<file path="src/rtl/cmp_pkg.sv">
// Shared definitions for the serial comparator: FSM states, result codes
// and counter sizing.
package cmp_pkg;

    typedef enum logic {
        IDLE = 1'b0,
        RUN  = 1'b1
    } state_t;

    // One-hot result codes; bit order matches {gt, lt, eq}.
    typedef enum logic [2:0] {
        RES_NONE = 3'b000,
        RES_EQ   = 3'b001,
        RES_LT   = 3'b010,
        RES_GT   = 3'b100
    } res_t;

    function automatic int cnt_width(input int n);
        return (n > 1) ? $clog2(n) : 1;
    endfunction

endpackage

</file>
<file path="src/rtl/cmp_chunk.sv">
// Combinational STEP-bit unsigned comparator; lt is implied by ~eq & ~gt.
module cmp_chunk #(
    parameter int STEP = 2
) (
    input  logic [STEP-1:0] a,
    input  logic [STEP-1:0] b,
    output logic            eq,
    output logic            gt
);

    assign eq = (a == b);
    assign gt = (a > b);

endmodule

</file>
<file path="src/rtl/serial_comparator.sv">
// Multi-cycle magnitude comparator: walks the operands MSB-first, STEP bits
// per cycle, and exits as soon as a chunk differs.
module serial_comparator
    import cmp_pkg::*;
#(
    parameter int WIDTH = 8,
    parameter int STEP  = 2
) (
    input  logic             clk,
    input  logic             rst,
    input  logic             start,
    input  logic             sgn,
    input  logic [WIDTH-1:0] x,
    input  logic [WIDTH-1:0] y,
    output logic             busy,
    output logic             done,
    output logic             eq,
    output logic             lt,
    output logic             gt
);

    localparam int N     = WIDTH / STEP;
    localparam int CNT_W = cnt_width(N);
    localparam logic [CNT_W-1:0] LAST = CNT_W'(N - 1);

    generate
        if (WIDTH < 2 || STEP < 1 || (WIDTH % STEP) != 0) begin : g_param_check
            $error("serial_comparator: WIDTH must be >= 2 and a multiple of STEP");
        end
    endgenerate

    state_t           state_reg, state_next;
    res_t             res_reg, res_next;
    logic [CNT_W-1:0] cnt_reg, cnt_next;
    logic [WIDTH-1:0] x_reg, y_reg;
    logic             done_reg, done_next;
    logic             load;

    // Flipping the sign bit maps two's-complement order onto unsigned order.
    logic [WIDTH-1:0] sign_mask;
    assign sign_mask = {sgn, {(WIDTH-1){1'b0}}};

    logic [STEP-1:0] x_chunks [N];
    logic [STEP-1:0] y_chunks [N];

    for (genvar gi = 0; gi < N; gi++) begin : g_chunks
        assign x_chunks[gi] = x_reg[WIDTH-1-gi*STEP -: STEP];
        assign y_chunks[gi] = y_reg[WIDTH-1-gi*STEP -: STEP];
    end

    logic chunk_eq, chunk_gt;

    cmp_chunk #(.STEP(STEP)) u_chunk (
        .a  (x_chunks[cnt_reg]),
        .b  (y_chunks[cnt_reg]),
        .eq (chunk_eq),
        .gt (chunk_gt)
    );

    always_comb begin
        state_next = state_reg;
        cnt_next   = cnt_reg;
        res_next   = res_reg;
        done_next  = 1'b0;
        load       = 1'b0;
        case (state_reg)
            IDLE: begin
                if (start) begin
                    load       = 1'b1;
                    cnt_next   = '0;
                    state_next = RUN;
                end
            end
            RUN: begin
                if (!chunk_eq) begin
                    res_next   = chunk_gt ? RES_GT : RES_LT;
                    done_next  = 1'b1;
                    state_next = IDLE;
                end else if (cnt_reg == LAST) begin
                    res_next   = RES_EQ;
                    done_next  = 1'b1;
                    state_next = IDLE;
                end else begin
                    cnt_next = cnt_reg + CNT_W'(1);
                end
            end
            default: state_next = IDLE;
        endcase
    end

    always_ff @(posedge clk or posedge rst) begin
        if (rst) begin
            state_reg <= IDLE;
            cnt_reg   <= '0;
            res_reg   <= RES_NONE;
            done_reg  <= 1'b0;
            x_reg     <= '0;
            y_reg     <= '0;
        end else begin
            state_reg <= state_next;
            cnt_reg   <= cnt_next;
            res_reg   <= res_next;
            done_reg  <= done_next;
            if (load) begin
                x_reg <= x ^ sign_mask;
                y_reg <= y ^ sign_mask;
            end
        end
    end

    assign busy = (state_reg == RUN);
    assign done = done_reg;
    assign eq   = (res_reg == RES_EQ);
    assign lt   = (res_reg == RES_LT);
    assign gt   = (res_reg == RES_GT);

endmodule

</file>
<file path="config.mk">
export PLATFORM = ihp-sg13g2
export DESIGN_NAME = serial_comparator
export DESIGN_NICKNAME = d
export VERILOG_FILES = /design/src/rtl/cmp_pkg.sv /design/src/rtl/cmp_chunk.sv /design/src/rtl/serial_comparator.sv
export SDC_FILE = /design/constraint.sdc
export NUM_CORES = 1
export LEC_CHECK = 0
export BUFFER_PORTS_ARGS = -buffer_cell sg13g2_buf_1
export CORE_MARGIN = 25
export CORE_UTILIZATION = 45
export DETAILED_ROUTE_END_ITERATION = 7
export GPL_TIMING_DRIVEN = 0
export PLACE_DENSITY_LB_ADDON = 0.25
export SLEW_MARGIN = 20
export SYNTH_ARGS = -nofsm -noshare
export SYNTH_HDL_FRONTEND = slang
export SYNTH_SLANG_ARGS = --single-unit
</file>
<file path="constraint.sdc">
create_clock -name clk -period 1.22 [get_ports clk]
set_input_delay 0 -clock clk [delete_from_list [all_inputs] [get_ports clk]]
set_output_delay 0 -clock clk [all_outputs]
set_load 0.02 [all_outputs]
</file>
# Yosys cells after proc, flatten, opt, wreduce, memory -nomap -nowiden
# Index checks and enable logic that the tools add are counted.
[totals]
register_bits = 23
inputBits = 20
output_inout_bits = 5
word_cells = 45
[op_classes]
add_sub_neg = 1
magnitude_cmp = 2
n_eq_ne = 9
n_mux = 21
bitwise = 4
n_reduce_logical = 2
[op_table]
columns = ["op", "n"]
rows = [
  ["$xor A8 B8 Y8", 2],
  ["$mux W2", 7],
  ["$mux W3", 3],
  ["$bmux W2 S2", 2],
  ["$mux W1", 7],
  ["$ne A2 B1 Y1 const B", 2],
  ["$ne A2 B2 Y1 const B", 2],
  ["$pmux W2 S2", 1],
  ["$eq A3 B1 Y1 const B", 1],
  ["$eq A3 B2 Y1 const B", 1],
  ["$eq A3 B3 Y1 const B", 1],
  ["$ge A3 B3 Y1 const B", 1],
  ["$not A2 Y3", 1],
  ["$reduce_and A3 Y1", 1],
  ["$add A2 B1 Y2 const B", 1],
  ["$eq A2 B2 Y1", 1],
  ["$eq A2 B2 Y1 const B", 1],
  ["$gt A2 B2 Y1", 1],
  ["$pmux W1 S2", 1],
  ["$reduce_and A2 Y1", 1],
  ["$not A1 Y1", 1],
]

# Depth between registers and ports, before layout
# Gate-level depths: netlist (run 1).
[depth]
ltp_word = 7
ltp_mapped = 6
mapped_depth_nobuf = 5

# By module
# From an unflattened synthesis (run 1), not the netlist that was laid out.
[unflattened]
cells_unflattened = 84
hier_area_um2 = 2010.4
[by_module_without_submodules]
columns = ["mod", "n_inst", "cells_each", "area_per_inst_um2", "seq_area_each_um2"]
rows = [
  ["serial_comparator", 1, 77, 1941.4, 1126.7],
  ["cmp_chunk", 1, 7, 68.9, 0.0],
]

# Worst setup path before layout (run 1)
# Ideal clock, no wire load.
[synth_path]
kind = "reg-to-reg"
start = "reg cnt_reg[0]"
end = "reg cnt_reg[0]"
t_arrival_ns = 1.107
t_required_ns = 1.082
slack_ns = -0.026
stages_incl_launch_ff = 7
path_buffers = 1
cell_sequence = "dfrbpq_1 -> buf_16 -> mux4_1 -> nor2b_2 -> nor4_2 -> nand2_2 -> a221oi_1"
[synth_between]
elab_chain_cells = 7
elab_cells_between_ends = 16
cone_classes = "1 x add/sub; 4 x eq/ne; 9 x mux; 1 x bitwise; 1 x reduce/logical"
[synth_lines]
columns = ["element", "line_no", "text"]
rows = [
  ["start, declared", "serial_comparator.sv:34", "logic [CNT_W-1:0] cnt_reg, cnt_next;"],
  ["start signal, assigned", "serial_comparator.sv:101", "cnt_reg <= cnt_next;"],
  ["$not A2 Y3 (not written as such)", "serial_comparator.sv:54, serial_comparator.sv:55", ""],
  ["$bmux W2 S2 (on tied branches)", "serial_comparator.sv:54, serial_comparator.sv:55", ""],
  ["$mux W2 (on tied branches) (2 in series)", "serial_comparator.sv:54, serial_comparator.sv:55", ""],
  ["$eq A2 B2 Y1", "cmp_chunk.sv:11", "assign eq = (a == b);"],
  ["$ne A2 B1 Y1 (no line)", "-", ""],
  ["$reduce_and A3 Y1 (no line)", "-", ""],
]
# Several ways; a longest one is shown, not always the timed one. The select of a mux whose other input is x is not followed.
# A chain may end at the register's enable or synchronous reset.

# Worst setup path in the final report (run 1)
# Ends and elaborated chain as after synthesis.

==> impl_metrics.csv, run 1 <==
group,metric,value,unit
yosys,ys_ff_latch,23,
clocking,cts_buffers,5,
pwr,leakage,119,nW
layout,nNetsFinal,168,
critical_path,crit_slowest_cell,"mux4_1",
global_route,use_metal3,6.01,%
yosys,yosys_warnings,1,
yosys,post-synth-top-area-cell,"dfrbpq_1",
yosys,avgSynthCellArea,23.0,µm²
layout,finalInstanceArea,2610,µm²
critical_path,crit_cells,7,
clocking,clockBufferDepth,2,
floorplanning,num_rows,17,
critical_path,r2r_end,"cnt_reg[0]$_DFFE_PP0P_",
sta,drv_fanout,0,
job,max-cap-violations,0,
critical_path,cp-start-kind,"register",
clocking,cts_sinks,23,
sta,clock.fmax,0.802,GHz
critical_path,cp_cell_sequence,"buf_16, mux4_1, nor2b_2, nor4_2, buf_2, nand2_2, a221oi_1",
place,preCtsSetupSlack,-0.145,ns
critical_path,critical_path_class,"reg2reg",
routing,dr_total_vias,817,
floorplanning,die_h,117,µm
global_route,grt_usage,3.97,%
layout,mostFrequentLayoutCell,"buf_1",
floorplanning,core_area,4230,µm²
clocking,clkSlewWorstSetupHoldPaths,0.07,ns
critical_path,slowest_delay,0.23,ns
critical_path,reg2reg_slack,-0.03,ns
pwr,netSwitchingFraction,26.1,%
sta,layout_setup_ws,-0.0262,ns
routing,wl_per_cell,25.0,µm
yosys,syn-cell-area,2000,µm²
critical_path,ff2ff_path_depth,7,
sta,finalSetupViolCount,4,
yosys,syn-instance-count,87,
critical_path,arrival,1.31,ns
sta,clock_skew,0.00606,ns
routing,ant_nets,0,
sta,grt_setup_unrepaired,"yes",
critical_path,endpoint_kind,"register",
routing,dr.pass1.iters,4,
critical_path,cp.required,1.28,ns
routing,drc,0,
global_route,grt_overflow,0,
critical_path,crit_fanout,5,
place,io_buffers,24,
floorplanning,boundaryPins,25,
layout,mostFrequentLayoutCells,"38 x buf_1, 22 x dfrbpq_1, 16 x dlygate4sd3_1",
pwr,clkPwrFrac,8.3,%
global_route,grtUsagemetal4,0.135,%
place,place_area,2220,µm²
clocking,clk_latency,0.20,ns
pwr,power_frac_comb,39.3,%
global_route,grt_pass1_wl,5770,µm
pwr,seqPwrFrac,52.5,%
global_route,grt_max_degree,9,
critical_path,path_buf_inv,2,
worst_hold_path,min-delay-start,"x[7]",
global_route,grt_pass1_vias,868,
floorplanning,die-area,13600,µm²
worst_hold_path,hold_depth,3,
clocking,cts_max_level,2,
pwr,power.internal,0.00230,W
yosys,yosysSeqAreaShare,56.4,%
floorplanning,taps,0,
yosys,post_synth_num_cell_types,22,
floorplanning,start_util,47.3,%
routing,drt_iter0_drc,39,
clocking,cts_root_buf,"buf_2",
sta,hold_violations,0,
pwr,switchingPower,0.000814,W
layout,drive_gt1_share,10.7,%
global_route,antenna_found_initial,0,
sta,finalCritPeriodShare,102,%
sta,slew_viol_final,0,
sta,relSlewSlack,90.7,%
pwr,peakVddDrop,0.00790,V
global_route,metal2_usage,10.2,%
clocking,tritoncts,"built",
routing,routed_wl,3720,µm
sta,finalCriticalPeriod,1.25,ns
layout,syn2layout_area_growth,30.9,%
yosys,synth.top_cell.area_share,56.4,%
yosys,synth_area_leaders,"dfrbpq_1 56%, mux2_1 13%, mux4_1 7.6%",
sta,tightest_slew,0.233,ns
status,status,"complete, but fails checks",
global_route,grt_most_used_layer,"Metal2",
place,dpl.hpwl,2710,µm
pwr,power_density,1190,nW/µm²
critical_path,critical-path-top-delay-family,"simple AND/OR/NAND/NOR gates",
worst_hold_path,min_path_type,"in2reg",
floorplanning,dieWidth,117,µm
critical_path,worstReg2RegStart,"cnt_reg[0]$_DFFE_PP0P_",
yosys,synthesis.nets,107,
routing,vias_per_cell,5.48,
place,gp_congestion,0.479,
status,violations,"setup timing",
worst_hold_path,worstHoldEndpoint,"x_chunks[7]$_DFFE_PP0P_",
layout,diodes,0,
layout,final_core_util,61.9,%
[final cells by class]
| cell class | instances | area (µm²) |
|---|---|---|
| Timing Repair Buffer | 54 | 550 |
| Multi-Input combinational cell | 55 | 775 |
| Fill cell | 212 | 1610 |
| Sequential cell | 23 | 1130 |
| Buffer | 4 | 68.9 |
| Inverter | 5 | 27.2 |
| Clock inverter | 1 | 5.44 |
| Clock buffer | 7 | 59.9 |
[logic make-up after synthesis]
kind of cell | share of synthesized area [%]
XOR/XNOR | 1.45
buffers and inverters | 4.81
flip-flops | 56.4
AND/OR/NAND/NOR | 11.9
AO/OA/AOI/OAI | 5.09
multiplexers | 20.3
[tightest hold or removal path, cell delays in order]
cell and delay [ns]:
buf_1 0.06, xnor2_1 0.08, a21oi_1 0.06
[per-stage QoR]
step                cells   TNS [ns]  hold WS (ns)  total power [W]
finish                149    -0.0533        0.0195          0.00312
global route          149     -0.684        0.0170          0.00329
CTS                   147  -0.000742       0.00179          0.00309
detailed placement    117      -1.07         0.189          0.00269
global placement      111     -0.172         0.187          0.00263
floorplan              87          0         0.111          0.00246
[layer usage]
metal	up-vias	routed length (µm)
Metal5	-	0
Metal4	0	110
Metal3	17	1550
Metal2	349	2060
Metal1	451	-
[worst max path at each step]
| stage | from | to |
|---|---|---|
| 6_report | cnt_reg[0]$_DFFE_PP0P_ | cnt_reg[0]$_DFFE_PP0P_ |
| 3_3_place_gp | cnt_reg[0]$_DFFE_PP0P_ | cnt_reg[0]$_DFFE_PP0P_ |
| 2_1_floorplan | cnt_reg[0]$_DFFE_PP0P_ | cnt_reg[0]$_DFFE_PP0P_ |
| 3_5_place_dp | busy$_DFF_PP0_ | y_chunks[2]$_DFFE_PP0P_ |
| 5_1_grt | cnt_reg[0]$_DFFE_PP0P_ | res_reg[2]$_DFFE_PP0P_ |
| 4_1_cts | cnt_reg[0]$_DFFE_PP0P_ | cnt_reg[0]$_DFFE_PP0P_ |
[synth_stat cells]
master / count
dfrbpq_1: 23
mux2_1: 14
nor2_1: 6
inv_1: 5
a21oi_1: 4
mux4_1: 4
nand2_1: 4
o21ai_1: 4
nor2b_1: 3
nor3_1: 3
a221oi_1: 2
and2_1: 2
buf_1: 2
nor2b_2: 2
xnor2_1: 2
and3_1: 1
buf_16: 1
buf_2: 1
nand2_2: 1
nand2b_1: 1
nand3b_1: 1
nor4_2: 1
[power by group through the flow]
stage          Combinational, W  Clock, W  Sequential, W
2_1_floorplan          0.000829         0        0.00163
3_3_place_gp           0.000984         0        0.00165
3_5_place_dp            0.00103         0        0.00166
4_1_cts                 0.00118  0.000268        0.00164
5_1_grt                 0.00133  0.000296        0.00167
6_report                0.00122  0.000258        0.00164
[what timing repair did]
action                                  CTS  global route
endpoints found under the setup margin   12            11
pin swaps                                 2             0
hold buffers                             15             1
gates resized for setup                   3             0
hold endpoints to repair                 15             1
setup buffers                             7             1
(Power assumes the default switching activity.)
==> run 2: changes to the inputs <==
--- a/config.mk
+++ b/config.mk
@@ -14,4 +14,5 @@
 export SLEW_MARGIN = 20
 export SYNTH_ARGS = -nofsm -noshare
 export SYNTH_HDL_FRONTEND = slang
+export SYNTH_HIERARCHICAL = 1
 export SYNTH_SLANG_ARGS = --single-unit
==> run 2 against run 1 <==
  * Hold slack improved by 0.0066 ns
  * Clock skew rose by 0.0056 ns
  * Core utilization fell by 1.1 points
  * Setup slack improved by 0.028 ns
  * Die area rose by 0.37%
  * Area after synthesis rose by 0.64%
  * Non-clock buffer count fell by 2
  * Critical endpoint is now res_reg[1]$_DFFE_PP0P_
  * Combinational power fell by 7%
  * The flow now finishes without violations
  * Clock power fell by 8.5%
==> impl_metrics.csv, run 2 <==
group,metric,value,unit
routing,drt_iter0_drc,53,
routing,dr.pass1.iters,3,
critical_path,cp.required,1.30,ns
layout,diodes,0,
sta,tightest_slew,0.235,ns
pwr,total_power,0.00299,W
sta,clock_skew,0.0117,ns
global_route,grt_usage,3.76,%
critical_path,endpoint_kind,"register",
routing,vias_per_cell,5.41,
place,io_buffers,24,
yosys,post_synth_num_cell_types,22,
layout,fillers,221,
global_route,grt_max_degree,9,
pwr,leakage,122,nW
yosys,syn-instance-count,84,
floorplanning,die_h,117,µm
routing,wl_per_cell,24.8,µm
routing,dr_total_vias,768,
layout,syn2layout_area_growth,28.6,%
critical_path,crit_fanout,5,
yosys,ys.flop_type,"dfrbpq_1",
global_route,grt_pass1_vias,804,
clocking,cts_root_buf,"buf_2",
worst_hold_path,min_path_type,"in2reg",
floorplanning,core_area,4260,µm²
clocking,cts_buffers,5,
global_route,antenna_found_initial,0,
critical_path,path_buf_inv,2,
clocking,clkSlewWorstSetupHoldPaths,0.07,ns
layout,mostFrequentLayoutCell,"buf_1",
yosys,yosysSeqAreaShare,56.0,%
layout,drive_gt1_share,10.6,%
floorplanning,boundaryPins,25,
global_route,grt_most_used_layer,"Metal2",
floorplanning,die-area,13700,µm²
floorplanning,dieWidth,117,µm
place,dpl.hpwl,2630,µm
yosys,synth_area_leaders,"dfrbpq_1 56%, mux2_1 13%, mux4_1 7.6%",
yosys,ys_ff_latch,23,
place,gp_congestion,0.481,
critical_path,cp-start-kind,"register",
global_route,grtUsagemetal4,0,%
critical_path,slowest_delay,0.24,ns
floorplanning,taps,0,
clocking,clk_latency,0.20,ns
yosys,synth.most_common_cell,"dfrbpq_1",
yosys,yosys_warnings,4,
yosys,avgSynthCellArea,23.9,µm²
critical_path,critical-path-top-delay-family,"compound AO/OA/AOI/OAI gates",
sta,hold_violations,0,
critical_path,crit_slowest_cell,"mux4_1",
sta,slew_viol_final,0,
pwr,seqPwrFrac,54.2,%
pwr,peakVddDrop,0.00717,V
layout,mostFrequentLayoutCells,"36 x buf_1, 22 x dfrbpq_1, 15 x dlygate4sd3_1",
sta,grt_setup_unrepaired,"yes",
critical_path,arrival,1.30,ns
status,status,"finished clean",
critical_path,critical_path_class,"reg2reg",
global_route,metal2_usage,9.95,%
clocking,tritoncts,"built",
layout,nNetsFinal,163,
yosys,synth.top_cell.area_share,56.0,%
global_route,grt_pass1_wl,5480,µm
yosys,syn-cell-area,2010,µm²
clocking,clockBufferDepth,2,
critical_path,cp_cell_sequence,"buf_8, mux4_1, xor2_1, nor3_2, inv_1, o21ai_1, a21o_1",
sta,drv_fanout,0,
pwr,clkPwrFrac,7.9,%
yosys,synthesis.nets,104,
global_route,use_metal3,5.62,%
floorplanning,num_rows,17,
global_route,grt_overflow,0,
job,max-cap-violations,0,
clocking,cts_max_level,2,
routing,routed_wl,3530,µm
pwr,power.internal,0.00224,W
sta,whs,0.0260,ns
sta,clock.fmax,0.821,GHz
pwr,power_frac_comb,37.9,%
sta,finalCriticalPeriod,1.22,ns
yosys,post-synth-top-area-cell,"dfrbpq_1",
pwr,netSwitchingFraction,25.1,%
floorplanning,start_util,47.2,%
sta,relSlewSlack,90.6,%
routing,drc,0,
pwr,power_density,1150,nW/µm²
routing,ant_nets,0,
layout,finalInstanceArea,2590,µm²
yosys,synthTopCellsByCount,"23 x dfrbpq_1, 14 x mux2_1, 6 x inv_1",
pwr,switchingPower,0.000748,W
place,place_area,2240,µm²
sta,finalSetupViolCount,0,
clocking,cts_sinks,23,
sta,finalCritPeriodShare,99.9,%
run 2: stage by stage:
step / TNS [ns] / setup slack (ns) / cells / util [%]
2_1_floorplan: 0 / 0.0394 / 84 / -
3_3_place_gp: -0.0690 / -0.0352 / 108 / 51.5
3_5_place_dp: -0.0982 / -0.0505 / 114 / 52.5
4_1_cts: 0 / 0.00818 / 141 / 60.4
5_1_grt: -0.292 / -0.0827 / 142 / 60.7
6_report: 0 / 0.00176 / 142 / 60.7
run 2: cells by family after synthesis:
group                  count (synthesis)  synth area share [%]
buffers and inverters                 10                  7.40
AO/OA/AOI/OAI                          9                  4.42
XOR/XNOR                               3                  2.17
flip-flops                            23                  56.0
multiplexers                          18                  20.2
AND/OR/NAND/NOR                       21                  9.75
run 2: cell type report:
type / instances / area, µm² / share of cell area (%)
Clock inverter: 1 / 5.44 / 0.211
Sequential cell: 23 / 1130 / 43.6
Timing Repair Buffer: 52 / 515 / 19.9
Multi-Input combinational cell: 51 / 742 / 28.7
Buffer: 4 / 116 / 4.49
Inverter: 6 / 32.7 / 1.26
Clock buffer: 5 / 45.4 / 1.75
run 2: metal layers:
layer | part of all wire [%] | wire [µm] | vias up
Metal3 | 39 | 1370 | 12
Metal5 | 0 | 0 | -
Metal2 | 59 | 2100 | 328
Metal1 | - | - | 428
Metal4 | 1.6 | 57 | 0
run 2: power by group through the flow:
stage                     clock network, W  registers, W  logic (W)
final                             0.000236       0.00162    0.00113
after global routing              0.000265       0.00165    0.00122
after CTS                         0.000242       0.00162    0.00112
after detailed placement                 0       0.00164   0.000990
after global placement                   0       0.00163   0.000957
after floorplan                          0       0.00161   0.000816
run 2: what timing repair did:
action                                  4_1_cts  5_1_grt
endpoints found under the setup margin        2        5
setup buffers                                 7        0
endpoints found under the hold margin        14        1
resized for setup                             2        0
gates cloned                                  0        0
hold buffers                                 14        1
pin swaps                                     3        3
run 2: worst register-to-register path: cells and delay by family, from the launching register on:
family	cells	stage delay, ns
muxes	1	0.24
AOI/OAI and AO/OA	2	0.29
xor gates and xnor gates	1	0.12
buffers and inverters	2	0.15
DFF	1	0.21
and+or+nand+nor	1	0.11
run 2: path summary, 6_finish.rpt:
path                                          from                       to  slack [ns]  depth (start not counted)
max                         cnt_reg[0]$_DFFE_PP0P_   res_reg[1]$_DFFE_PP0P_       0.002                          7
min                                           x[7]  x_chunks[7]$_DFFE_PP0P_        0.03                          3
max reg2reg                 cnt_reg[0]$_DFFE_PP0P_   res_reg[1]$_DFFE_PP0P_       0.002                          7
min reg2reg                x_chunks[7]$_DFFE_PP0P_  x_chunks[7]$_DFFE_PP0P_        0.32                          2
max in group asynchronous                      rst  x_chunks[3]$_DFFE_PP0P_        0.76                          4
min in group asynchronous                      rst  x_chunks[0]$_DFFE_PP0P_        0.14                          3
==> run 3: changes to the inputs <==
--- a/config.mk
+++ b/config.mk
@@ -10,7 +10,8 @@
 export CORE_UTILIZATION = 45
 export DETAILED_ROUTE_END_ITERATION = 7
 export GPL_TIMING_DRIVEN = 0
-export PLACE_DENSITY_LB_ADDON = 0.25
+export PLACE_DENSITY_LB_ADDON = 0.08
+export SKIP_CTS_REPAIR_TIMING = 1
 export SLEW_MARGIN = 20
 export SYNTH_ARGS = -nofsm -noshare
 export SYNTH_HDL_FRONTEND = slang
==> run 3 against run 2 <==
  * The run now ends with setup timing unresolved
  * Global-route usage fell by 0.40 points
  * Critical endpoint is now cnt_reg[1]$_DFFE_PP0P_
  * Setup slack got worse by 0.054 ns
  * Largest cell class unchanged
  * Register-to-register slack got worse by 0.05 ns
  * Critical path depth rose by 1
  * First-iteration DRC count fell by 25%
  * Non-clock buffer count rose by 3
==> impl_metrics.csv, run 3 (same netlist as run 2, synthesis figures left out) <==
group,metric,value,unit
critical_path,ff2ff_path_depth,8,
critical_path,crit_cells,8,
floorplanning,num_rows,17,
critical_path,arrival,1.34,ns
sta,hold_violations,0,
floorplanning,die_h,117,µm
layout,nNetsFinal,166,
routing,dr_total_vias,758,
critical_path,r2r_end,"cnt_reg[1]$_DFFE_PP0P_",
clocking,cts_root_buf,"buf_2",
place,io_buffers,24,
sta,clock.fmax,0.786,GHz
layout,mostFrequentLayoutCell,"buf_1",
clocking,cts_buffers,5,
global_route,grt_pass1_wl,4850,µm
critical_path,cp-start-kind,"register",
job,max-cap-violations,0,
sta,clock_skew,0.00990,ns
layout,diodes,0,
place,gp_congestion,0.485,
status,status,"complete, but fails checks",
clocking,clockBufferDepth,2,
floorplanning,dieWidth,117,µm
sta,finalCriticalPeriod,1.27,ns
critical_path,critical-path-top-delay-family,"buffers and inverters",
floorplanning,boundaryPins,25,
global_route,grt_usage,3.37,%
place,dpl.hpwl,2540,µm
sta,whs,0.0230,ns
sta,grt_setup_unrepaired,"yes",
critical_path,cp_cell_sequence,"buf_16, mux4_1, xor2_1, nor3_2, buf_1, nand3_1, buf_1, o21ai_1",
critical_path,cp_common_cell,"buf_1",
critical_path,path_buf_inv,3,
clocking,cts_max_level,2,
pwr,total_power,0.00298,W
critical_path,timing.critical_path.to,"cnt_reg[1]$_DFFE_PP0P_",
routing,drt_iter0_drc,40,
pwr,power_density,1140,nW/µm²
global_route,grt_max_degree,9,
critical_path,critical_path_class,"reg2reg",
floorplanning,start_util,47.2,%
clocking,cts_sinks,23,
routing,ant_nets,0,
critical_path,reg2reg_slack,-0.05,ns
floorplanning,taps,0,
global_route,grt_overflow,0,
sta,slew_viol_final,0,
sta,finalSetupViolCount,5,
clocking,clk_latency,0.20,ns
critical_path,slowest_delay,0.24,ns
clocking,clkSlewWorstSetupHoldPaths,0.07,ns
critical_path,crit_fanout,5,
sta,layout_setup_ws,-0.0520,ns
routing,drc,0,
critical_path,worstReg2RegStart,"cnt_reg[1]$_DFFE_PP0P_",
status,violations,"setup timing",
routing,vias_per_cell,5.23,
critical_path,crit_slowest_cell,"mux4_1",
sta,drv_fanout,0,
sta,tns,-0.142,ns
layout,syn2layout_area_growth,30.5,%
routing,routed_wl,3340,µm
critical_path,endpoint_kind,"register",
clocking,tritoncts,"built",
floorplanning,die-area,13700,µm²
routing,wl_per_cell,23.0,µm
worst_hold_path,min_path_type,"in2reg",
pwr,leakage,119,nW
sta,finalCritPeriodShare,104,%
pwr,peakVddDrop,0.0102,V
critical_path,cp.required,1.29,ns
global_route,grt_pass1_vias,749,
sta,relSlewSlack,91.0,%
layout,mostFrequentLayoutCells,"39 x buf_1, 21 x dfrbpq_1, 15 x dlygate4sd3_1",
routing,dr.pass1.iters,4,
sta,tightest_slew,0.225,ns
global_route,antenna_found_initial,0,
critical_path,startpoint,"cnt_reg[1]$_DFFE_PP0P_",
layout,drive_gt1_share,11.0,%
floorplanning,core_area,4260,µm²
## run 3: worst min-delay path by stage
stage	startpoint	to	slack (ns)	cells past startpoint
floorplan	x[5]	x_chunks[5]$_DFFE_PP0P_	0.13	1
global placement	y[5]	y_chunks[5]$_DFFE_PP0P_	0.19	2
detailed placement	y[3]	y_chunks[3]$_DFFE_PP0P_	0.19	2
CTS	x[5]	x_chunks[5]$_DFFE_PP0P_	-0.03	2
global route	x[7]	x_chunks[7]$_DFFE_PP0P_	0.02	3
finish	x[7]	x_chunks[7]$_DFFE_PP0P_	0.02	3
## run 3: metal layers
metal / routed length (µm) / vias to the layer above / global-route usage, % / share of wire [%]
Metal1: - / 436 / - / -
Metal2: 1890 / 320 / 8.05 / 56
Metal3: 1440 / 2 / 5.67 / 43
Metal4: 13 / 0 / 0 / 0.39
Metal5: 0 / - / 0 / 0
## run 3: worst reg2reg max path, delay by kind of cell (launching register included)
kind | cells | stage delay (ns)
DFF | 1 | 0.22
xor gates and xnor gates | 1 | 0.12
muxes | 1 | 0.24
AOI/OAI and AO/OA | 1 | 0.04
buffers and inverters | 3 | 0.28
and+or+nand+nor | 2 | 0.24
## run 3: report_power, final
part           switching (W)  internal (W)  total [W]
Sequential          0.000129       0.00149    0.00161
Clock               0.000147     0.0000843   0.000231
Combinational       0.000457      0.000682    0.00114
## run 3: stage by stage
stage / setup slack, ns / instance area, µm² / instances / utilization (%)
final: -0.0520 / 2620 / 145 / 61.6
after global routing: -0.112 / 2620 / 145 / 61.6
after CTS: -0.0901 / 2290 / 120 / 53.7
after detailed placement: -0.0646 / 2240 / 114 / 52.5
after global placement: -0.0387 / 2190 / 108 / 51.5
after floorplan: 0.0394 / 2020 / 84 / -
## run 3: layout make-up
type	count	area [µm²]
Buffer	4	116
Sequential cell	23	1130
Clock buffer	5	45.4
Inverter	6	32.7
Clock inverter	1	5.44
Timing Repair Buffer	55	552
Fill cell	226	1630
Multi-Input combinational cell	51	742
